This design was run with a modified .lib file in place of the original IHP SG13G2 PDK's. Gate delays, capacitances and power were changed (see the excerpt below), so these are not the results of the original IHP SG13G2. The PDK's .lef, .gds and wire RC files are unchanged.

<file path="src/rtl/fp_mult_pkg.sv">
// Shared types and encoding helpers for the sequential floating-point multiplier.
// All helpers take the field widths as arguments so any EXP_W/MAN_W pair can use them.
package fp_mult_pkg;

  typedef enum logic [1:0] {IDLE, UNPACK, MULT, NORM} state_e;

  typedef enum logic [1:0] {ZERO, NORMAL, INF, NAN} op_class_e;

  function automatic int fp_width(input int exp_w, input int man_w);
    return 1 + exp_w + man_w;
  endfunction

  function automatic int fp_bias(input int exp_w);
    return (1 << (exp_w - 1)) - 1;
  endfunction

  // Encodings are built in 64 bits and narrowed by the user to the word width.
  function automatic logic [63:0] fp_inf(input int exp_w, input int man_w);
    return ((64'(1) << exp_w) - 64'(1)) << man_w;
  endfunction

  function automatic logic [63:0] fp_qnan(input int exp_w, input int man_w);
    return ((64'(1) << (exp_w + 1)) - 64'(1)) << (man_w - 1);
  endfunction

endpackage

</file>
<file path="src/rtl/fp_mult_mant.sv">
// fp_mant_seq_mult: N x N unsigned shift-add multiplier, one multiplier bit per cycle.
// A start pulse loads the operands; done_o is high during the final step (N steps total).
module fp_mant_seq_mult #(
  parameter int N = 11
) (
  input  logic             clk,
  input  logic             rst,
  input  logic             start_i,
  input  logic [N-1:0]     a_i,
  input  logic [N-1:0]     b_i,
  output logic             done_o,
  output logic [2*N-1:0]   product_o
);

  localparam int CW = $clog2(N);
  localparam logic [CW-1:0] LAST = CW'(N - 1);

  logic [2*N-1:0] mcand_q;
  logic [2*N-1:0] product_q;
  logic [N-1:0]   mplier_q;
  logic [CW-1:0]  cnt_q;
  logic           active_q;

  // NOTE: sequential state uses non-blocking assignments so every register samples pre-edge values.
  always_ff @(posedge clk or posedge rst) begin
    if (rst) begin
      mcand_q   <= '0;
      product_q <= '0;
      mplier_q  <= '0;
      cnt_q     <= '0;
      active_q  <= 1'b0;
    end else if (start_i) begin
      mcand_q   <= {{N{1'b0}}, a_i};
      mplier_q  <= b_i;
      product_q <= '0;
      cnt_q     <= '0;
      active_q  <= 1'b1;
    end else if (active_q) begin
      if (mplier_q[0]) product_q <= product_q + mcand_q;
      mcand_q  <= mcand_q << 1;
      mplier_q <= mplier_q >> 1;
      cnt_q    <= cnt_q + 1'b1;
      if (cnt_q == LAST) active_q <= 1'b0;
    end
  end

  assign done_o    = active_q && (cnt_q == LAST);
  assign product_o = product_q;

endmodule

</file>
<file path="src/rtl/fp_multiply_seq.sv">
// Sequential floating-point multiplier with fixed MAN_W+3 cycle latency and DAZ/FTZ behaviour.
// Define ROUND_NEAREST_EN for round-to-nearest-even; the default build truncates toward zero.
module fp_multiply_seq
  import fp_mult_pkg::*;
#(
  parameter int EXP_W = 5,
  parameter int MAN_W = 10
) (
  input  logic                 clk,
  input  logic                 rst,
  input  logic [EXP_W+MAN_W:0] in_A,
  input  logic [EXP_W+MAN_W:0] in_B,
  input  logic                 in_En,
  output logic [EXP_W+MAN_W:0] out_Out,
  output logic                 out_Ready,
  output logic                 out_Busy,
  output logic                 out_Ovf,
  output logic                 out_Unf
);

  localparam int W   = fp_width(EXP_W, MAN_W);
  localparam int N   = MAN_W + 1;
  localparam int EW2 = EXP_W + 2;
  localparam logic [W-1:0]          QNAN    = W'(fp_qnan(EXP_W, MAN_W));
  localparam logic [W-1:0]          INF_MAG = W'(fp_inf(EXP_W, MAN_W));
  localparam logic signed [EW2-1:0] BIAS    = EW2'(fp_bias(EXP_W));
  localparam logic signed [EW2-1:0] EXP_MAX = EW2'((1 << EXP_W) - 1);

  state_e                 state_q;
  logic [W-1:0]           a_q, b_q, out_q, res_d;
  op_class_e              cls_a_q, cls_b_q;
  logic                   sign_q, ready_q, busy_q, ovf_q, unf_q, ovf_d, unf_d;
  logic signed [EW2-1:0]  exp_q, exp_r;
  logic                   mult_start, mult_done, norm_shift, carry;
  logic [2*N-1:0]         product, prod_n;
  logic [MAN_W-1:0]       frac_t, frac_r;
`ifdef ROUND_NEAREST_EN
  logic                   guard_b, round_b, sticky_b;
`endif

  // Subnormals classify as zero (denormals-are-zero).
  function automatic op_class_e classify(input logic [W-2:0] x);
    if (x[W-2 -: EXP_W] == '0) return ZERO;
    if (x[W-2 -: EXP_W] == '1) return (x[MAN_W-1:0] == '0) ? INF : NAN;
    return NORMAL;
  endfunction

  assign mult_start = (state_q == UNPACK);

  fp_mant_seq_mult #(.N(N)) u_mant (
    .clk       (clk),
    .rst       (rst),
    .start_i   (mult_start),
    .a_i       ({1'b1, a_q[MAN_W-1:0]}),
    .b_i       ({1'b1, b_q[MAN_W-1:0]}),
    .done_o    (mult_done),
    .product_o (product)
  );

  always_comb begin
    // NOTE: every always_comb output is defaulted first so no path can infer a latch.
    res_d      = '0;
    ovf_d      = 1'b0;
    unf_d      = 1'b0;
    norm_shift = product[2*N-1];
    prod_n     = norm_shift ? product : (product << 1);
    frac_t     = MAN_W'(prod_n >> N);
`ifdef ROUND_NEAREST_EN
    guard_b  = prod_n[N-1];
    round_b  = prod_n[N-2];
    sticky_b = |prod_n[N-3:0];
    {carry, frac_r} = {1'b0, frac_t} + N'(guard_b & (round_b | sticky_b | frac_t[0]));
`else
    carry  = 1'b0;
    frac_r = frac_t;
`endif
    exp_r = exp_q + EW2'(norm_shift) + EW2'(carry);

    if (cls_a_q == NAN || cls_b_q == NAN ||
        (cls_a_q == INF && cls_b_q == ZERO) || (cls_a_q == ZERO && cls_b_q == INF)) begin
      res_d = QNAN;
    end else if (cls_a_q == INF || cls_b_q == INF) begin
      res_d = {sign_q, INF_MAG[W-2:0]};
    end else if (cls_a_q == ZERO || cls_b_q == ZERO) begin
      res_d = {sign_q, {(W-1){1'b0}}};
    end else if (exp_r >= EXP_MAX) begin
      res_d = {sign_q, INF_MAG[W-2:0]};
      ovf_d = 1'b1;
    end else if (exp_r[EW2-1] || exp_r == '0) begin
      res_d = {sign_q, {(W-1){1'b0}}};
      unf_d = 1'b1;
    end else begin
      res_d = {sign_q, exp_r[EXP_W-1:0], frac_r};
    end
  end

  always_ff @(posedge clk or posedge rst) begin
    if (rst) begin
      state_q <= IDLE;
      a_q     <= '0;
      b_q     <= '0;
      cls_a_q <= ZERO;
      cls_b_q <= ZERO;
      sign_q  <= 1'b0;
      exp_q   <= '0;
      out_q   <= '0;
      ready_q <= 1'b0;
      busy_q  <= 1'b0;
      ovf_q   <= 1'b0;
      unf_q   <= 1'b0;
    end else begin
      ready_q <= 1'b0;
      case (state_q)
        IDLE: if (in_En) begin
          a_q     <= in_A;
          b_q     <= in_B;
          busy_q  <= 1'b1;
          ovf_q   <= 1'b0;
          unf_q   <= 1'b0;
          state_q <= UNPACK;
        end
        UNPACK: begin
          cls_a_q <= classify(a_q[W-2:0]);
          cls_b_q <= classify(b_q[W-2:0]);
          sign_q  <= a_q[W-1] ^ b_q[W-1];
          exp_q   <= EW2'(a_q[W-2 -: EXP_W]) + EW2'(b_q[W-2 -: EXP_W]) - BIAS;
          state_q <= MULT;
        end
        MULT: if (mult_done) state_q <= NORM;
        NORM: begin
          out_q   <= res_d;
          ovf_q   <= ovf_d;
          unf_q   <= unf_d;
          ready_q <= 1'b1;
          busy_q  <= 1'b0;
          state_q <= IDLE;
        end
        default: state_q <= IDLE;
      endcase
    end
  end

  assign out_Out   = out_q;
  assign out_Ready = ready_q;
  assign out_Busy  = busy_q;
  assign out_Ovf   = ovf_q;
  assign out_Unf   = unf_q;

endmodule

</file>
<file path="config.mk">
export PLATFORM = ihp-sg13g2
export DESIGN_NAME = fp_multiply_seq
export DESIGN_NICKNAME = d
export VERILOG_FILES = /design/src/rtl/fp_mult_pkg.sv /design/src/rtl/fp_mult_mant.sv /design/src/rtl/fp_multiply_seq.sv
export SDC_FILE = /design/constraint.sdc
export NUM_CORES = 1
export LEC_CHECK = 0
export ABC_AREA = 1
export CELL_PAD_IN_SITES_DETAIL_PLACEMENT = 0
export CELL_PAD_IN_SITES_GLOBAL_PLACEMENT = 1
export CORE_MARGIN = 25
export CORE_UTILIZATION = 45
export DETAILED_ROUTE_END_ITERATION = 12
export DONT_BUFFER_PORTS = 1
export GPL_TIMING_DRIVEN = 0
export LIB_FILES = /design/modified/sg13g2_stdcell_typ_1p20V_25C.lib
export PLACE_DENSITY_LB_ADDON = 0.12
export SLEW_MARGIN = 10
export SYNTH_ARGS = -nofsm -noshare
export SYNTH_HDL_FRONTEND = slang
export SYNTH_HIERARCHICAL = 1
export SYNTH_SLANG_ARGS = --single-unit
</file>
<file path="constraint.sdc">
create_clock -name clk -period 1.6 [get_ports clk]
set_input_delay 0.08 -clock clk [delete_from_list [all_inputs] [get_ports clk]]
set_output_delay 0.08 -clock clk [all_outputs]
set_load 0.1 [all_outputs]
</file>
<file path="ihp-sg13g2_excerpts/config.mk">
# Some lines of ihp-sg13g2/config.mk
# A value set with ?= is a default, which the design's own settings replace.
export DONT_USE_CELLS += \
sg13g2_lgcp_1 \
sg13g2_sighold \
sg13g2_slgcp_1 \
sg13g2_dfrbp_2
export IO_PLACER_V ?= Metal2
export IO_PLACER_H ?= Metal3
export CORE_MARGIN ?= 17.5
export PLACE_DENSITY ?= 0.65
export MIN_ROUTING_LAYER    ?= Metal2
export MAX_ROUTING_LAYER    ?= Metal5
</file>
<file path="ihp-sg13g2_excerpts/tech.lef">
# Some lines of ihp-sg13g2/lef/sg13g2_tech.lef
LAYER Metal1
  TYPE ROUTING ;
  DIRECTION HORIZONTAL ;
  PITCH 0.42 ;
  WIDTH 0.16 ;
END Metal1
LAYER Metal2
  TYPE ROUTING ;
  DIRECTION VERTICAL ;
  PITCH 0.48 ;
  WIDTH 0.20 ;
END Metal2
LAYER Metal3
  TYPE ROUTING ;
  DIRECTION HORIZONTAL ;
  PITCH 0.42 ;
  WIDTH 0.20 ;
END Metal3
LAYER Metal4
  TYPE ROUTING ;
  DIRECTION VERTICAL ;
  PITCH 0.48 ;
  WIDTH 0.20 ;
END Metal4
LAYER Metal5
  TYPE ROUTING ;
  DIRECTION HORIZONTAL ;
  PITCH 0.42 ;
  WIDTH 0.20 ;
END Metal5
# Some lines of ihp-sg13g2/lef/sg13g2_stdcell.lef
SITE CoreSite
  CLASS CORE ;
  SIZE 0.48 BY 3.78 ;
END CoreSite
</file>
<file path="ihp-sg13g2_excerpts/setRC.tcl">
# Some lines of ihp-sg13g2/setRC.tcl
# Resistance in kohm and capacitance in pF, per um of wire. Final timing uses extracted values instead.
set_layer_rc -layer Metal2 -resistance 2.53519E-03 -capacitance 1.69121E-04
set_layer_rc -layer Metal3 -resistance 1.54329E-03 -capacitance 1.82832E-04
set_layer_rc -layer Metal4 -resistance 6.31424E-04 -capacitance 1.66454E-04
set_layer_rc -layer Metal5 -resistance 6.84051E-04 -capacitance 8.57431E-05
set_wire_rc -signal -resistance 2.07259E-03 -capacitance 1.73072E-04
set_wire_rc -clock -resistance 2.48603E-03 -capacitance 1.44812E-04
</file>
<file path="ihp-sg13g2_excerpts/modified/cells.lib">
/* modified .lib (not the original values) */
/* Excerpt of the modified library that the flow read. It holds, for a selection of cell families,
   the type with the most total area after synthesis of run 1. Some cells of the worst setup path
   after synthesis of run 1 are included. Some of that path's arcs have their delay table, with only
   the index points near the path's slews and loads. Further tables are examples, with their first
   few index points only. Everything else is left out. */
/* /design/modified/sg13g2_stdcell_typ_1p20V_25C.lib (modified) */
library (sg13g2_stdcell_typ_1p20V_25C) {
  delay_model : table_lookup;
  capacitive_load_unit (1,pf);
  leakage_power_unit : "1pW";
  time_unit : "1ns";
  voltage_unit : "1V";
  input_threshold_pct_fall : 50;
  input_threshold_pct_rise : 50;
  nom_voltage : 1.2;
  output_threshold_pct_fall : 50;
  output_threshold_pct_rise : 50;
  slew_lower_threshold_pct_fall : 20;
  slew_lower_threshold_pct_rise : 20;
  slew_upper_threshold_pct_fall : 80;
  slew_upper_threshold_pct_rise : 80;
  power_lut_template (POWER_7x7ds1) {
    variable_1 : input_transition_time;
    variable_2 : total_output_net_capacitance;
  }
  lu_table_template (TIMING_DELAY_7x7ds1) {
    variable_1 : input_net_transition;
    variable_2 : total_output_net_capacitance;
  }
  power_lut_template (passive_POWER_7x1ds1) {
    variable_1 : input_transition_time;
  }
  cell (sg13g2_a21oi_1) {
    area : 9.072;
    cell_leakage_power : 217.506;
    pin (Y) {
      direction : "output";
      function : "!((A1*A2)+B1)";
      max_capacitance : 0.3;
    }
    pin (A1) {
      direction : "input";
      capacitance : 0.00304406;
    }
    pin (A2) {
      direction : "input";
      capacitance : 0.00307998;
    }
    pin (B1) {
      direction : "input";
      capacitance : 0.00290707;
    }
  }
  cell (sg13g2_a21oi_2) {
    area : 14.5152;
    pin (Y) {
      direction : "output";
      function : "!((A1*A2)+B1)";
      max_capacitance : 0.6;
      timing () {
        related_pin : "A1";
        timing_sense : negative_unate;
        timing_type : combinational;
        cell_fall (TIMING_DELAY_7x7ds1) {
          index_1 ("0.0966, 0.174");
          index_2 ("0.001, 0.0468");
          values ( \
            "0.0771059, 0.212549", \
            "0.097605, 0.257112" \
          );
        }
      }
    }
    pin (A1) {
      direction : "input";
      capacitance : 0.00587117;
    }
    pin (A2) {
      direction : "input";
      capacitance : 0.00614108;
    }
    pin (B1) {
      direction : "input";
      capacitance : 0.00569651;
    }
  }
  cell (sg13g2_and2_1) {
    area : 9.072;
    cell_leakage_power : 231.185;
    pin (X) {
      direction : "output";
      function : "(A*B)";
      max_capacitance : 0.3;
    }
    pin (A) {
      direction : "input";
      capacitance : 0.00223745;
    }
    pin (B) {
      direction : "input";
      capacitance : 0.00223179;
    }
  }
  cell (sg13g2_and3_2) {
    area : 12.7008;
    pin (X) {
      direction : "output";
      function : "(A*B*C)";
      max_capacitance : 0.6;
      timing () {
        related_pin : "A";
        timing_sense : positive_unate;
        timing_type : combinational;
        cell_rise (TIMING_DELAY_7x7ds1) {
          index_1 ("0.0186, 0.0966");
          index_2 ("0.001, 0.0468");
          values ( \
            "0.0918884, 0.164524", \
            "0.120283, 0.193465" \
          );
        }
      }
    }
    pin (A) {
      direction : "input";
      capacitance : 0.00224792;
    }
    pin (B) {
      direction : "input";
      capacitance : 0.00222108;
    }
    pin (C) {
      direction : "input";
      capacitance : 0.0022245;
    }
  }
  cell (sg13g2_buf_1) {
    area : 7.2576;
    cell_leakage_power : 121.349;
    pin (X) {
      direction : "output";
      function : "A";
      max_capacitance : 0.3;
      timing () {
        related_pin : "A";
        timing_sense : positive_unate;
        timing_type : combinational;
        cell_rise (TIMING_DELAY_7x7ds1) {
          index_1 ("0.0186, 0.0966, 0.174");
          index_2 ("0.001, 0.0234, 0.039");
          values ( \
            "0.056659, 0.131459, 0.181136", \
            "0.0945907, 0.17012, 0.219877", \
            "0.118318, 0.194688, 0.244351" \
          );
        }
      }
    }
    pin (A) {
      direction : "input";
      capacitance : 0.0027387;
    }
  }
  cell (sg13g2_dfrbpq_1) {
    area : 48.9888;
    cell_leakage_power : 597.304;
    pin (Q) {
      direction : "output";
      function : "IQ";
      max_capacitance : 0.3;
      timing () {
        related_pin : "CLK";
        timing_sense : non_unate;
        timing_type : rising_edge;
        cell_rise (TIMING_DELAY_7x7ds1) {
          index_1 ("0.0186, 0.0966");
          index_2 ("0.001, 0.0234");
          values ( \
            "0.107855, 0.152874", \
            "0.133779, 0.179194" \
          );
        }
      }
    }
    pin (CLK) {
      direction : "input";
      capacitance : 0.0034621;
      internal_power () {
        rise_power (passive_POWER_7x1ds1) {
          index_1 ("0.0186, 0.0966, 0.174");
          values ( \
            "0.00751182, 0.00724914, 0.00726709" \
          );
        }
      }
    }
    pin (D) {
      direction : "input";
      capacitance : 0.00177452;
    }
    pin (RESET_B) {
      direction : "input";
      capacitance : 0.00635832;
    }
    ff (IQ,IQN) {
      clear : "RESET_B'";
      clocked_on : "CLK";
      next_state : "D";
    }
  }
  cell (sg13g2_inv_1) {
    area : 5.4432;
    cell_leakage_power : 72.4537;
    pin (Y) {
      direction : "output";
      function : "!(A)";
      max_capacitance : 0.3;
      timing () {
        related_pin : "A";
        timing_sense : negative_unate;
        timing_type : combinational;
        cell_rise (TIMING_DELAY_7x7ds1) {
          index_1 ("0.0186, 0.0966");
          index_2 ("0.001, 0.0234, 0.039");
          values ( \
            "0.0164518, 0.0679175, 0.10251", \
            "0.0318667, 0.101903, 0.137874" \
          );
        }
      }
    }
    pin (A) {
      direction : "input";
      capacitance : 0.00358431;
    }
  }
  cell (sg13g2_mux2_1) {
    area : 18.144;
    cell_leakage_power : 273.436;
    pin (X) {
      direction : "output";
      function : "(!S*A0)+(S*A1)";
      max_capacitance : 0.3;
      timing () {
        related_pin : "A0";
        timing_sense : positive_unate;
        timing_type : combinational;
        cell_rise (TIMING_DELAY_7x7ds1) {
          index_1 ("0.0186, 0.0966");
          index_2 ("0.001, 0.0234");
          values ( \
            "0.102647, 0.1944", \
            "0.148788, 0.240974" \
          );
        }
      }
    }
    pin (A0) {
      direction : "input";
      capacitance : 0.00247469;
    }
    pin (A1) {
      direction : "input";
      capacitance : 0.0025673;
    }
    pin (S) {
      direction : "input";
      capacitance : 0.00449478;
    }
  }
  cell (sg13g2_nand2_1) {
    area : 7.2576;
    cell_leakage_power : 161.679;
    pin (Y) {
      direction : "output";
      function : "!(A*B)";
      max_capacitance : 0.3;
      internal_power () {
        related_pin : "B";
        rise_power (POWER_7x7ds1) {
          index_1 ("0.0186, 0.0966");
          index_2 ("0.001, 0.0234, 0.039");
          values ( \
            "0.00118925, 0.0012792, 0.00126416", \
            "0.00109625, 0.00119621, 0.00119938" \
          );
        }
      }
    }
    pin (A) {
      direction : "input";
      capacitance : 0.00300137;
    }
    pin (B) {
      direction : "input";
      capacitance : 0.00309724;
    }
  }
  cell (sg13g2_nand2_2) {
    area : 10.8864;
    pin (Y) {
      direction : "output";
      function : "!(A*B)";
      max_capacitance : 0.6;
      timing () {
        related_pin : "B";
        timing_sense : negative_unate;
        timing_type : combinational;
        cell_fall (TIMING_DELAY_7x7ds1) {
          index_1 ("0.0186, 0.0966");
          index_2 ("0.001, 0.0468");
          values ( \
            "0.0442725, 0.175804", \
            "0.0757093, 0.224602" \
          );
        }
      }
    }
    pin (A) {
      direction : "input";
      capacitance : 0.00581528;
    }
    pin (B) {
      direction : "input";
      capacitance : 0.00594166;
    }
  }
  cell (sg13g2_nor2_1) {
    area : 7.2576;
    cell_leakage_power : 98.679;
    pin (Y) {
      direction : "output";
      function : "!(A+B)";
      max_capacitance : 0.3;
    }
    pin (A) {
      direction : "input";
      capacitance : 0.0031319;
    }
    pin (B) {
      direction : "input";
      capacitance : 0.00300663;
    }
  }
  cell (sg13g2_nor2b_2) {
    area : 12.7008;
    pin (Y) {
      direction : "output";
      function : "!(A+!B_N)";
      max_capacitance : 0.6;
      timing () {
        related_pin : "A";
        timing_sense : negative_unate;
        timing_type : combinational;
        cell_rise (TIMING_DELAY_7x7ds1) {
          index_1 ("0.0186, 0.0966, 0.174");
          index_2 ("0.001, 0.0468");
          values ( \
            "0.0341013, 0.185279", \
            "0.0569489, 0.22449", \
            "0.0684906, 0.261762" \
          );
        }
        cell_fall (TIMING_DELAY_7x7ds1) {
          index_1 ("0.0186, 0.0966");
          index_2 ("0.001, 0.0468, 0.078");
          values ( \
            "0.0222579, 0.0845952, 0.124643", \
            "0.043618, 0.135877, 0.179183" \
          );
        }
      }
    }
    pin (A) {
      direction : "input";
      capacitance : 0.0058418;
    }
    pin (B_N) {
      direction : "input";
      capacitance : 0.00276088;
    }
  }
  cell (sg13g2_o21ai_1) {
    area : 9.072;
    cell_leakage_power : 144.37;
    pin (Y) {
      direction : "output";
      function : "!((A1+A2)*B1)";
      max_capacitance : 0.3;
      timing () {
        related_pin : "A2";
        timing_sense : negative_unate;
        timing_type : combinational;
        cell_rise (TIMING_DELAY_7x7ds1) {
          index_1 ("0.0186, 0.0966");
          index_2 ("0.001, 0.0234");
          values ( \
            "0.0508809, 0.188237", \
            "0.0764707, 0.219233" \
          );
        }
      }
      internal_power () {
        related_pin : "B1";
        rise_power (POWER_7x7ds1) {
          index_1 ("0.0186, 0.0966");
          index_2 ("0.001, 0.0234");
          values ( \
            "0.00117378, 0.00152972", \
            "0.00106748, 0.00136613" \
          );
        }
      }
    }
    pin (A1) {
      direction : "input";
      capacitance : 0.003911;
    }
    pin (A2) {
      direction : "input";
      capacitance : 0.0038751;
    }
    pin (B1) {
      direction : "input";
      capacitance : 0.00372317;
    }
  }
  cell (sg13g2_or2_2) {
    area : 10.8864;
    cell_leakage_power : 297.571;
    pin (X) {
      direction : "output";
      function : "(A+B)";
      max_capacitance : 0.6;
      timing () {
        related_pin : "A";
        timing_sense : positive_unate;
        timing_type : combinational;
        cell_rise (TIMING_DELAY_7x7ds1) {
          index_1 ("0.0186, 0.0966");
          index_2 ("0.001, 0.0468, 0.078");
          values ( \
            "0.0625828, 0.129896, 0.170931", \
            "0.101635, 0.16967, 0.210689" \
          );
        }
      }
    }
    pin (A) {
      direction : "input";
      capacitance : 0.00221048;
    }
    pin (B) {
      direction : "input";
      capacitance : 0.00205527;
    }
  }
  cell (sg13g2_tiehi) {
    area : 7.2576;
    cell_leakage_power : 75.4859;
    pin (L_HI) {
      direction : "output";
      function : "1";
    }
  }
  cell (sg13g2_xnor2_1) {
    area : 14.5152;
    cell_leakage_power : 432.383;
    pin (Y) {
      direction : "output";
      function : "!(A^B)";
      max_capacitance : 0.3;
      timing () {
        related_pin : "A";
        timing_sense : non_unate;
        timing_type : combinational;
        cell_rise (TIMING_DELAY_7x7ds1) {
          index_1 ("0.0186, 0.0966, 0.174");
          index_2 ("0.001, 0.0234, 0.039");
          values ( \
            "0.0538521, 0.184551, 0.273584", \
            "0.0811184, 0.216397, 0.30579", \
            "0.0980567, 0.243903, 0.334069" \
          );
        }
      }
    }
    pin (A) {
      direction : "input";
      capacitance : 0.00601532;
    }
    pin (B) {
      direction : "input";
      capacitance : 0.00544449;
    }
  }
}
</file>
# results with the modified .lib
# Word-level counts from Yosys, hierarchy flattened
# Cells that the tools add are included.
# Widths: inputs -> output; s select.
word_totals:
  out_inout_bits: 20
  word_cells: 116
  in_bits: 35
  regBits: 126
op_classes:
  magnitude_cmp: 1
  muxes: 56
  eq_ne: 12
  addsub: 5
  reduce_logical: 24
  bitwise_logic: 1
op_table:
  columns: ["cell", "count"]
  rows:
  - ["$mux 22", 5]
  - ["$mux 15", 4]
  - ["$mux 1", 27]
  - ["$add 22x22->22", 1]
  - ["$mux 11", 2]
  - ["$mux 21", 1]
  - ["$logic_not 10->1", 2]
  - ["$mux 2", 10]
  - ["$mux 16", 1]
  - ["$eq 2x2->1 const B", 6]
  - ["$eq 5x5->1 const B", 2]
  - ["$logic_not 5->1", 2]
  - ["$mux 4", 2]
  - ["$pmux 2 s4", 1]
  - ["$reduce_and 2->1", 4]
  - ["$add 7x1->7", 1]
  - ["$ge 7x6->1 const B", 1]
  - ["$logic_not 7->1", 1]
  - ["$sub 6x4->7 const B", 1]
  - ["$add 5x5->6", 1]
  - ["$logic_not 2->1", 3]
  - ["$logic_or 1x1->1", 6]
  - ["$pmux 1 s2", 3]
  - ["$reduce_bool 2->1", 3]
  - ["other kinds (6)", 9]

# Logic depth before layout (Yosys ltp)
# Gate-level depths: netlist of run 1.
depth:
  word_depth: 9
  mapped_depth: 18

# Hierarchy
# Netlist of run 1, hierarchy kept.
by_module_without_submodules:
  columns: ["mod", "instances", "area_each_um2", "cells_per_inst"]
  rows:
  - ["fp_mant_seq_mult", 1, 6030.7, 435]
  - ["fp_multiply_seq", 1, 5826.0, 351]

# Least setup slack after synthesis of run 1
# Ideal clock, no wire load.
synth_timing:
  path_type: "flip-flop to flip-flop"
  startpoint: "register u_mant.mcand_q[0]"
  endpoint: "register u_mant.product_q[18] (netlist: u_mant/product_o[18])"
  period_less_slack_ps: 1716
  t_required_ps: 1513
  slack_ps: -116
  setup_ps: 87
  arrival_ps: 1629
  path_stages_with_launch: 17
  path_buffers: 0
  path_cell_list: "dfrbpq_1 nand2_2 o21ai_1 and3_2 nor2b_2 o21ai_1 and3_1 o21ai_1 o21ai_1 a21oi_2 o21ai_1 and3_1 o21ai_1 nor2b_2 nand2b_1 o21ai_1 o21ai_1"
synth_via:
  elab_chain_len: 4
synth_rtl:
  columns: ["element", "line", "source"]
  rows:
  - ["start, declared", "fp_mult_mant.sv:18", "logic [2*N-1:0] mcand_q;"]
  - ["start signal, assigned", "fp_mult_mant.sv:33", "mcand_q <= {{N{1'b0}}, a_i};"]
  - ["start signal, assigned", "fp_mult_mant.sv:40", "mcand_q <= mcand_q << 1;"]
  - ["$add 22x22->22", "fp_mult_mant.sv:39", "if (mplier_q[0]) product_q <= product_q + mcand_q;"]
  - ["$mux 22", "fp_mult_mant.sv:39", null]
  - ["$mux 22", "fp_mult_mant.sv:38", "end else if (active_q) begin"]
  - ["$mux 22", "fp_mult_mant.sv:32", "end else if (start_i) begin"]
  - ["end signal, assigned", "fp_mult_mant.sv:39", null]
  - ["end, declared", "fp_mult_mant.sv:19", "logic [2*N-1:0] product_q;"]
# No other way between the ends. The select of a mux whose other input is x is not followed.
# A chain may end at the register's enable or synchronous reset.

# Final worst setup path of run 1
layout_timing:
  startpoint: "register u_mant.mcand_q[0]"
  endpoint: "register u_mant.product_q[20] (netlist: u_mant/product_o[20])"
# Same word-level chain as after synthesis.

# Use of the excerpt's cells after synthesis of run 1
synth_cells_by_type:
  columns: ["cell", "count", "total_area_um2"]
  rows:
  - ["dfrbpq_1", 126, 6172.6]
  - ["o21ai_1", 130, 1179.4]
  - ["nand2_1", 130, 943.5]
  - ["nor2_1", 88, 638.7]
  - ["inv_1", 90, 489.9]
  - ["mux2_1", 22, 399.2]
  - ["a21oi_1", 32, 290.3]
  - ["xnor2_1", 19, 275.8]
  - ["buf_1", 21, 152.4]
  - ["and2_1", 13, 117.9]
  - ["nand2_2", 7, 76.2]
  - ["nor2b_2", 4, 50.8]
  - ["a21oi_2", 2, 29.0]
  - ["and3_2", 1, 12.7]
  - ["or2_2", 1, 10.9]
  - ["tiehi", 1, 7.3]
  - ["types not in the excerpt (17)", 99, 1010.2]
  - ["total", 786, 11856.7]

# Cell delays on the worst setup path before layout of run 1
# Ideal clock, no wire load.
synth_path_start:
  path_type: "flip-flop to flip-flop"
  launch_clock_arrival_ns: 0.0000
synth_path_arcs:
  columns: ["cell", "pins", "edge_in_out", "input_transition_ns", "fanout", "output_load_pF", "arc_delay_ns", "t_out_ns"]
  rows:
  - ["dfrbpq_1", "CLK to Q", "rise to rise", 0.0000, 4, 0.0162, 0.1321, 0.1321]
  - ["nand2_2", "B to Y", "rise to fall", 0.0520, 4, 0.0128, 0.0936, 0.2257]
  - ["o21ai_1", "A1 to Y", "fall to rise", 0.0692, 2, 0.0053, 0.1006, 0.3263]
  - ["and3_2", "A to X", "rise to rise", 0.0825, 3, 0.0125, 0.1334, 0.4597]
  - ["nor2b_2", "A to Y", "rise to fall", 0.0432, 3, 0.0096, 0.0424, 0.5021]
  - ["o21ai_1", "A2 to Y", "fall to rise", 0.0374, 2, 0.0052, 0.0833, 0.5854]
  - ["and3_1", "A to X", "rise to rise", 0.0786, 2, 0.0064, 0.1089, 0.6944]
  - ["o21ai_1", "A2 to Y", "rise to fall", 0.0379, 3, 0.0096, 0.0715, 0.7659]
  - ["o21ai_1", "A2 to Y", "fall to rise", 0.0683, 3, 0.0122, 0.1372, 0.9032]
  - ["a21oi_2", "A1 to Y", "rise to fall", 0.1375, 2, 0.0091, 0.1140, 1.0172]
  - ["o21ai_1", "A2 to Y", "fall to rise", 0.0790, 3, 0.0094, 0.1235, 1.1407]
  - ["and3_1", "A to X", "rise to rise", 0.1160, 2, 0.0062, 0.1191, 1.2598]
  - ["o21ai_1", "A2 to Y", "rise to fall", 0.0380, 2, 0.0092, 0.0702, 1.3301]
  - ["nor2b_2", "A to Y", "fall to rise", 0.0692, 2, 0.0064, 0.0682, 1.3982]
  - ["nand2b_1", "A_N to Y", "rise to rise", 0.0596, 2, 0.0063, 0.1126, 1.5108]
  - ["o21ai_1", "A2 to Y", "rise to fall", 0.0591, 1, 0.0037, 0.0551, 1.5659]
  - ["o21ai_1", "A2 to Y", "fall to rise", 0.0416, 1, 0.0018, 0.0632, 1.6290]
synth_capture:
  arrival_ns: 1.6290
  t_required_ns: 1.5133
  slack_ns: -0.1157

# results with the modified .lib
==> results of run 1 <==
==> flip-flops by register name, summed over array words and instances, names as in the netlist, 2 cells and up <==
name and count:
a_q 16, b_q 16, cls_a_q 2, cls_b_q 2
exp_q 7, out_Out 16, state_q 2, u_mant/cnt_q 4
u_mant/mcand_q 22, u_mant/mplier_q 11, u_mant/product_o 22
==> worst max-delay path by stage <==
stage	depth (start not counted)	end
3_5_place_dp	16	u_mant/product_o[21]$_DFFE_PP0P_
5_1_grt	16	u_mant/product_o[18]$_DFFE_PP0P_
6_report	16	u_mant/product_o[20]$_DFFE_PP0P_
3_3_place_gp	16	u_mant/product_o[21]$_DFFE_PP0P_
2_1_floorplan	16	u_mant/product_o[18]$_DFFE_PP0P_
4_1_cts	16	u_mant/product_o[21]$_DFFE_PP0P_
==> power by group through the flow <==
stage               clock network, mW  registers (mW)  logic (mW)
finish                           3.77            5.32        3.31
global route                     3.97            5.45        3.73
CTS                              3.79            5.34        3.24
detailed placement                  0            5.35        3.14
global placement                    0            5.33        2.92
floorplan                           0            5.08        2.33
==> kinds of logic (layout without fill, tap and decap cells) <==
family / Yosys count / in the layout / share of synthesized area, %
other: 1 / 2 / 0.06121
muxes: 22 / 22 / 3.367
buffers and inverters: 120 / 280 / 6.075
DFF: 126 / 126 / 52.06
and+or+nand+nor: 313 / 313 / 21.29
xor gates and xnor gates: 25 / 25 / 3.061
AOI/OAI and AO/OA: 179 / 179 / 14.09
==> layout make-up <==
type	instances	share of cell area, %
sequential	126	42.51
buffer	23	1.210
inverter	97	3.743
clock inverter	2	0.07486
clock buffer	49	10.34
multi-input combinational	539	34.26
tie	2	0.09981
timing repair buffer	109	7.760
==> synth_stat cells (all sizes together), types with 13 or more instances <==
| master | n |
|---|---|
| mux2 | 22 |
| xnor2 | 19 |
| and2 | 13 |
| nand2 | 137 |
| buf | 23 |
| dfrbpq | 126 |
| nor2 | 88 |
| nor2b | 21 |
| a21oi | 34 |
| nand3 | 21 |
| inv | 97 |
| o21ai | 130 |
==> metal layers <==
layer | GRT usage, % | wire [µm] | vias to the layer above
Metal3 | 10.71 | 10010 | 147
Metal4 | 0 | 757 | 4
Metal5 | 0 | 11 | -
Metal2 | 20.53 | 14690 | 2699
Metal1 | - | - | 2976
==> stage by stage <==
| stage | utilization, % | TNS [ns] | std cells | power (mW) | hold WS [ns] |
|---|---|---|---|---|---|
| floorplan | - | -0.3523 | 787 | 7.410 | 0.1770 |
| global placement | 46.21 | -4.822 | 787 | 8.251 | 0.1842 |
| detailed placement | 47.51 | -6.988 | 833 | 8.494 | 0.1819 |
| CTS | 56.00 | -1.916 | 931 | 12.37 | 0.09282 |
| global route | 56.63 | -3.224 | 947 | 13.15 | 0.1131 |
| finish | 56.63 | -1.821 | 947 | 12.39 | 0.1102 |
==> repair_timing <==
| item | 4_1_cts | 5_1_grt |
|---|---|---|
| cloned | 0 | 0 |
| setup buffers | 14 | 17 |
| pin swaps | 12 | 18 |
| hold buffers | 33 | 0 |
| setup endpoints to repair | 43 | 34 |
| hold endpoints to repair | 34 | 0 |
| gates resized for setup | 10 | 13 |
==> worst max-delay path, delay by kind of cell, from the launching register on <==
kind	cells	cell delay, ns
simple gates	6	0.64
flops	1	0.15
compound gates	9	0.98
xor+xnor	1	0.10
==> results.yml, run 1 <==
outcome:
  outcome: "complete, but fails checks"
  violations: "fanout limit, setup timing"
setup_path:
  cp_cell_sequence: "nand2_2 > o21ai_1 > and3_2 > nor2b_2 > o21ai_1 > and3_1 > o21ai_1 > o21ai_1 > a21oi_2 > o21ai_1 > and3_1 > o21ai_1 > nor2b_2 > o21ai_1 > xnor2_1 > o21ai_1"
  cp.arrival_ns: 2.34
  cpMaxStageDelayCell: "o21ai_1"
  timing.rr.start: "u_mant/mcand_q[0]$_DFFE_PP0P_"
  critPathMostFrequentCell: "o21ai_1"
  crit_required_ns: 1.97
  end_kind: "flop"
  critPathKind: "reg -> reg"
  startpoint: "u_mant/mcand_q[0]$_DFFE_PP0P_"
  regToRegSetupSlack_ns: -0.37
  path_max_fanout: 4
  crit_path_start_kind: "flop"
  reg2regPathDepth: 16
  r2r-end: "u_mant/product_o[20]$_DFFE_PP0P_"
  critPathMaxStageDelay_ns: 0.17
cells_and_area:
  layout_common_cells: "o21ai_1 (130), nand2_1 (129), dfrbpq_1 (121), inv_1 (92), buf_1 (90)"
  final_common_cell: "o21ai_1"
  multiInputGateArea_um2: 4982
  drive_above_1_share_pct: 9.820
  fill_cells: 1408
  syn_to_final_growth_pct: 22.65
  final_design_area_no_fill_um2: 14540
  fin_nets: 982
  n_antenna_cell: 0
  register_area_um2: 6182
placement:
  place_congestion: 0.5051
  port_buffers: 0
  place_ws_ns: -0.4826
  placed_cell_area_um2: 12200
  hpwl_mm: 19.33
sta:
  worstMarginPinSlew_ns: 0.3535
  finalMaxSlewViolations: 0
  skew_ns: 0.007568
  min_period_ns: 1.971
  hold_viol_final: 0
  drv_fanout: 1
  fin_ws_ns: -0.3710
  fin_crit_sh_pct: 123.2
  rsz0062_at_grt: "yes"
  max_slew_margin_pct: 85.90
  setup_viol_count_final: 9
  fmax_mhz: 507.4
die:
  die_w_um: 212.3
  die_h_um: 212.3
  dieArea_um2: 45080
  core_area_um2: 25680
  taps: 0
  placementRows: 42
  io_pins: 55
  initial_core_util_pct: 46.17
synthesis:
  syn_area_per_cell_um2: 15.09
  syn_inst: 786
  synth_top_cell_by_area: "dfrbpq_1"
  ys_types: 33
  yosys_warnings: 4
  synth_top_area_share_pct: 52.06
  synth_ff_type: "dfrbpq_1"
  synthTopCellsByArea: "dfrbpq_1 (52%), o21ai_1 (9.9%), nand2_1 (8.0%), nor2_1 (5.4%), inv_1 (4.1%)"
  synth_area_um2: 11860
  synth_seq_cells: 126
  synth-seq-area-share_pct: 52.06
power_and_ir_drop:
  leakage_nw: 1020
  powerDensity_nw_per_um2: 852.3
  ir_worst_vdd_uv: 18180
  p_int_mw: 7.611
  p_sw_share_pct: 38.59
  clock_power_share_pct: 30.4
  p_sw_mw: 4.783
  combinationalPowerShare_pct: 26.7
  seq_power_share_pct: 42.9
grt:
  grt_max_degree: 17
  grt_first_pass_wirelength_mm: 38.97
  grt.overflow.total: 0
  grt_pass1_vias: 5714
  antenna_found_initial: 0
  grt.total_usage_pct: 7.539
clocking:
  cts_tree: "done"
  clk_pin_slew_ns: 0.03
  cts_made_buffers: 49
  clk_latency_ns: 0.46
  cts_max_level: 5
  cts.sink_count: 126
  ctsRootBufferMaster: "buf_8"
  clock_path_buffers: 3
route:
  viasPerCell: 6.152
  drt_wl_total_mm: 25.46
  drc: 0
  drtIter0Drc: 350
  drtPass1Iterations: 5
  via_count: 5826
  wl_per_cell_um: 26.89
  ant_nets: 0
flow_run:
  drv_cap: 0
hold_path:
  holdPathStages: 5
  holdPathEnd: "a_q[14]$_DFFE_PP0P_"
  hold_path_class: "in -> reg"
  min_from: "in_En"
(Power assumes the default switching activity.)
==> inputs of run 2 (changes only) <==
PLACE_DENSITY_LB_ADDON = 0.1   (was 0.12)
# results with the modified .lib
==> run 2 against run 1 <==
The flow still finishes with violations (fanout limit, setup timing). Worst setup slack gained 0.012 ns. First-iteration DRC count is 27% lower. Total power rose by 0.20%. Wire length rose by 1.3%. Register-to-register slack barely moved. Critical endpoint is now u_mant/product_o[21]$_DFFE_PP0P_.
==> results.yml, run 2 (synthesized netlist as in run 1, its figures left out) <==
outcome:
  outcome: "complete, but fails checks"
  violations: "fanout limit, setup timing"
die:
  die_w_um: 212.3
  io_pins: 55
  core_area_um2: 25680
  initial_core_util_pct: 46.17
  placementRows: 42
  dieArea_um2: 45080
  taps: 0
  die_h_um: 212.3
grt:
  antenna_found_initial: 0
  grt_pass1_vias: 5868
  grt_first_pass_wirelength_mm: 39.96
  grt.overflow.total: 0
  grt.total_usage_pct: 7.755
  grt_max_degree: 17
clocking:
  cts_max_level: 5
  clk_latency_ns: 0.46
  clock_path_buffers: 3
  cts.sink_count: 126
  clk_pin_slew_ns: 0.03
  cts_made_buffers: 49
  cts_tree: "done"
  ctsRootBufferMaster: "buf_8"
power_and_ir_drop:
  powerDensity_nw_per_um2: 849.6
  leakage_nw: 1018
  clock_power_share_pct: 30.1
  p_sw_share_pct: 38.55
  p_sw_mw: 4.788
  ir_worst_vdd_uv: 23860
  p_int_mw: 7.630
  power_mw: 12.42
  combinationalPowerShare_pct: 27.0
  seq_power_share_pct: 42.9
placement:
  placed_cell_area_um2: 12200
  port_buffers: 0
  dp_cells: 833
  place_congestion: 0.5060
  hpwl_mm: 19.46
hold_path:
  hold_path_class: "in -> reg"
  holdPathStages: 3
sta:
  fin_crit_sh_pct: 122.5
  fin_ws_ns: -0.3593
  tns_ns: -1.892
  setup_viol_count_final: 9
  skew_ns: 0.005211
  worstMarginPinSlew_ns: 0.3646
  fmax_mhz: 510.4
  rsz0062_at_grt: "yes"
  drv_fanout: 1
  min_period_ns: 1.959
  hold_viol_final: 0
  finalMaxSlewViolations: 0
  max_slew_margin_pct: 85.46
setup_path:
  cp_num_cells: 16
  end_kind: "flop"
  cp.arrival_ns: 2.33
  crit_path_start_kind: "flop"
  cpMaxStageDelayCell: "and3_2"
  critPathMostFrequentCell: "o21ai_1"
  path_max_fanout: 3
  reg2regPathDepth: 16
  crit_family: "compound AO/OA/AOI/OAI gates"
  cp_cell_sequence: "xnor2_1 > o21ai_1 > and3_2 > o21ai_1 > o21ai_1 > and3_1 > nor2b_2 > o21ai_1 > a21oi_2 > o21ai_1 > and3_1 > o21ai_1 > nor2b_2 > o21ai_1 > xnor2_1 > o21ai_1"
  critPathMaxStageDelay_ns: 0.16
  critPathBufInv: 0
  critPathKind: "reg -> reg"
  crit_required_ns: 1.97
cells_and_area:
  layout_common_cells: "o21ai_1 (130), nand2_1 (128), dfrbpq_1 (123), buf_1 (94), inv_1 (92)"
  final_common_cell: "o21ai_1"
  drive_above_1_share_pct: 10.06
  n_antenna_cell: 0
  postLayoutCoreUtil_pct: 56.92
  fin_nets: 989
  stdcell_count: 954
  syn_to_final_growth_pct: 23.27
  final_design_area_no_fill_um2: 14620
flow_run:
  drv_cap: 0
route:
  ant_nets: 0
  drc: 0
  drtIter0Drc: 254
  via_count: 5766
  drt_wl_total_mm: 25.79
  viasPerCell: 6.044
  wl_per_cell_um: 27.03
  drtPass1Iterations: 4
==> run 2: changes by cell type in the layout (fill, tap and decap cells not counted) <==
cell,previous run,this run
buf_4,3,5
a21oi_1,32,31
buf_1,90,94
nor2_2,4,3
dfrbpq_2,5,3
dfrbpq_1,121,123
a21oi_2,2,3
buf_2,5,6
nand2b_2,0,1
nand2_2,8,9
nand2b_1,8,7
nor2_1,84,85
nand2_1,129,128
==> run 2: through the flow <==
step | hold WS, ns | setup slack, ns
3_5_place_dp | 0.1848 | -0.4878
5_1_grt | 0.1199 | -0.4911
4_1_cts | 0.1001 | -0.3953
3_3_place_gp | 0.1841 | -0.4515
2_1_floorplan | 0.1770 | -0.1153
6_report | 0.1203 | -0.3593
==> run 2: power groups by stage <==
stage                     clock network [mW]  logic (mW)  registers [mW]
after floorplan                            0        2.33            5.08
after global placement                     0        2.93            5.33
after detailed placement                   0        3.15            5.35
after CTS                               3.79        3.30            5.34
after global routing                    3.96        3.79            5.46
final                                   3.74        3.35            5.32
==> run 2: what timing repair did <==
item / CTS / global route
endpoints found under the setup margin: 44 / 57
pin swaps: 23 / 20
setup buffers: 79 / 8
hold buffers: 33 / 0
resized for setup: 13 / 15
hold endpoints to repair: 34 / 0
==> run 2: per-layer routing <==
| metal | GRT usage, % | up-vias | wire (µm) |
|---|---|---|---|
| Metal5 | 0 | - | 0 |
| Metal4 | 0.2527 | 0 | 779 |
| Metal3 | 11.19 | 114 | 10080 |
| Metal2 | 20.64 | 2642 | 14930 |
| Metal1 | - | 3010 | - |
==> run 2: layout make-up <==
class | count | area (µm²)
Buffer | 23 | 176.0
Clock buffer | 49 | 1504
Clock inverter | 2 | 10.89
Fill cell | 1391 | 11060
Inverter | 97 | 544.3
Multi-Input combinational cell | 539 | 4993
Sequential cell | 126 | 6178
Tie cell | 2 | 14.52
Timing Repair Buffer | 116 | 1196
==> run 2: worst min-delay path, stage by stage <==
cell	delay, ns
nand2_1	0.05
buf_1	0.21
mux2_1	0.19
==> run 2: final timing paths <==
kind,start,endpoint,slack [ns]
hold reg to reg,sign_q$_DFFE_PP0P_,out_Out[15]$_DFFE_PP0P_,0.23
setup / recovery,u_mant/mcand_q[1]$_DFFE_PP0P_,u_mant/product_o[21]$_DFFE_PP0P_,-0.36
hold / removal,in_En,a_q[6]$_DFFE_PP0P_,0.12
min in group asynchronous,rst,out_Out[6]$_DFFE_PP0P_,0.28
setup reg to reg,u_mant/mcand_q[1]$_DFFE_PP0P_,u_mant/product_o[21]$_DFFE_PP0P_,-0.36
max in group asynchronous,rst,out_Out[14]$_DFFE_PP0P_,0.17
==> inputs of run 3 (changes only) <==
BUFFER_PORTS_ARGS = -buffer_cell sg13g2_buf_2   (was not set)
CORE_UTILIZATION = 43   (was 45)
DONT_BUFFER_PORTS = not set   (was 1)
PLACE_DENSITY = 0.83   (was not set)
PLACE_DENSITY_LB_ADDON = not set   (was 0.1)
# results with the modified .lib
==> run 3 against run 2 <==
The flow still finishes with violations (fanout limit, setup timing). Count of clock-buffer cells in the layout stayed put. Global-route usage shrank 0.84 points. Core utilization decreased by 0.73 points. Combinational power increased by 13%. Die area grew 3.5%. Largest cell class unchanged. Largest power group unchanged.
==> results.yml, run 3 (synthesized netlist as in run 1, its figures left out) <==
placement:
  dp_cells: 888
  hpwl_mm: 16.86
  place_congestion: 0.4955
  port_buffers: 54
grt:
  grt_first_pass_wirelength_mm: 38.56
  grt.overflow.total: 0
  grt_pass1_vias: 6056
  antenna_found_initial: 0
  grt_max_degree: 17
  grt.total_usage_pct: 6.914
power_and_ir_drop:
  ir_worst_vdd_uv: 12390
  powerDensity_nw_per_um2: 815.2
  leakage_nw: 1080
sta:
  tns_ns: -2.948
  min_period_ns: 2.073
  drv_fanout: 1
  hold_viol_final: 0
  finalMaxSlewViolations: 0
  max_slew_margin_pct: 85.96
  worstMarginPinSlew_ns: 0.3520
  rsz0062_at_grt: "yes"
  fmax_mhz: 482.4
  setup_viol_count_final: 11
  fin_ws_ns: -0.4730
  worst_hold_slack_ns: 0.01974
  skew_ns: 0.007423
  fin_crit_sh_pct: 129.6
route:
  route.metal4.wl_um: 618
  viasPerCell: 5.734
  drtPass1Iterations: 4
  wl_metal2_mm: 12.68
  drc: 0
  ant_nets: 0
  via_count: 5831
  drtIter0Drc: 294
  drt_wl_total_mm: 23.47
  wl_per_cell_um: 23.08
  metal3_length_mm: 10.17
cells_and_area:
  final_common_cell: "o21ai_1"
  layout_common_cells: "o21ai_1 (130), nand2_1 (128), dfrbpq_1 (123), buf_1 (105), inv_1 (92)"
  syn_to_final_growth_pct: 27.56
  fin_nets: 1052
  fill_cells: 1479
  n_antenna_cell: 0
  stdcell_count: 1017
  drive_above_1_share_pct: 14.55
die:
  io_pins: 55
  taps: 0
  dieArea_um2: 46680
  die_w_um: 216.1
  initial_core_util_pct: 44.05
  core_area_um2: 26920
  placementRows: 43
  die_h_um: 216.1
setup_path:
  cp.arrival_ns: 2.45
  critPathKind: "reg -> reg"
  crit_required_ns: 1.97
  reg2regPathDepth: 17
  crit_path_start_kind: "flop"
  end_kind: "flop"
  path_max_fanout: 3
clocking:
  ctsRootBufferMaster: "buf_8"
  clk_latency_ns: 0.46
  cts_made_buffers: 49
  clock_path_buffers: 3
  clk_pin_slew_ns: 0.03
  cts_max_level: 5
  cts.sink_count: 126
  cts_tree: "done"
hold_path:
  hold_path_class: "in -> async"
outcome:
  violations: "fanout limit, setup timing"
  outcome: "complete, but fails checks"
flow_run:
  drv_cap: 0
run 3: cell types whose count changed in the layout (fill, tap and decap cells not counted), sizes merged:
cell / before / now
buf: 155 / 219
dlygate4sd3: 33 / 32
run 3: final timing paths:
| kind | start | end | slack, ns |
|---|---|---|---|
| max reg2reg | u_mant/product_o[1]$_DFFE_PP0P_ | u_mant/product_o[18]$_DFFE_PP0P_ | -0.47 |
| max | u_mant/product_o[1]$_DFFE_PP0P_ | u_mant/product_o[18]$_DFFE_PP0P_ | -0.47 |
| min in group clk | in_En | a_q[8]$_DFFE_PP0P_ | 0.21 |
| min | rst | u_mant/product_o[16]$_DFFE_PP0P_ | 0.02 |
| max in group asynchronous | rst | u_mant/mcand_q[19]$_DFFE_PP0P_ | 0.50 |
| min reg2reg | u_mant/mplier_q[10]$_DFFE_PP0P_ | u_mant/mplier_q[10]$_DFFE_PP0P_ | 0.23 |
run 3: report_power, final:
| group | total [mW] | internal, mW | switching, mW |
|---|---|---|---|
| Sequential | 4.79 | 4.11 | 0.678 |
| Combinational | 3.80 | 1.17 | 2.63 |
| Clock | 3.74 | 2.38 | 1.36 |
| Total | 12.3 | 7.67 | 4.66 |
run 3: metrics by stage:
| stage | utilization [%] | instance area, µm² | power [mW] | setup WS, ns |
|---|---|---|---|---|
| after floorplan | - | 11870 | 7.410 | -0.1153 |
| after detailed placement | 47.18 | 12700 | 8.433 | -0.4120 |
| after global placement | 45.91 | 12360 | 8.245 | -0.4112 |
| after global routing | 56.19 | 15120 | 13.17 | -0.6250 |
| final | 56.19 | 15120 | 12.33 | -0.4730 |
| after CTS | 56.74 | 15270 | 12.38 | -0.3260 |
run 3: critical path, stage by stage, from the launching register on:
cell      delay (ns)
dfrbpq_2        0.14
xnor2_1         0.13
o21ai_1         0.13
buf_1           0.12
and3_2          0.13
nor2b_2         0.04
o21ai_1         0.11
and3_1          0.13
o21ai_1         0.08
o21ai_1         0.14
a21oi_2         0.12
o21ai_1         0.14
and3_1          0.13
o21ai_1         0.09
nor2b_2         0.09
nand2b_1        0.13
o21ai_1         0.07
o21ai_1         0.07
run 3: layer usage:
layer	track usage, %	up-vias	part of all wire (%)
Metal2	17.54	2593	54
Metal5	0	-	0
Metal1	-	3132	-
Metal4	0.1110	0	2.6
Metal3	10.74	106	43
run 3: timing repair:
item	in CTS	in global routing
endpoints found under the setup margin	26	33
endpoints found under the hold margin	32	0
resized for setup	10	10
setup buffers	93	16
hold buffers	32	0
pin swaps	15	20
run 3: final cells by class:
| cell class | instances | area (µm²) | area share, % |
|---|---|---|---|
| Clock buffer | 49 | 1504 | 9.945 |
| Tie cell | 2 | 14.52 | 0.09597 |
| Timing Repair Buffer | 180 | 1716 | 11.35 |
| Sequential cell | 126 | 6178 | 40.85 |
| Multi-Input combinational cell | 539 | 4988 | 32.98 |
| Buffer | 22 | 168.7 | 1.116 |
| Clock inverter | 2 | 10.89 | 0.07198 |
| Inverter | 97 | 544.3 | 3.599 |
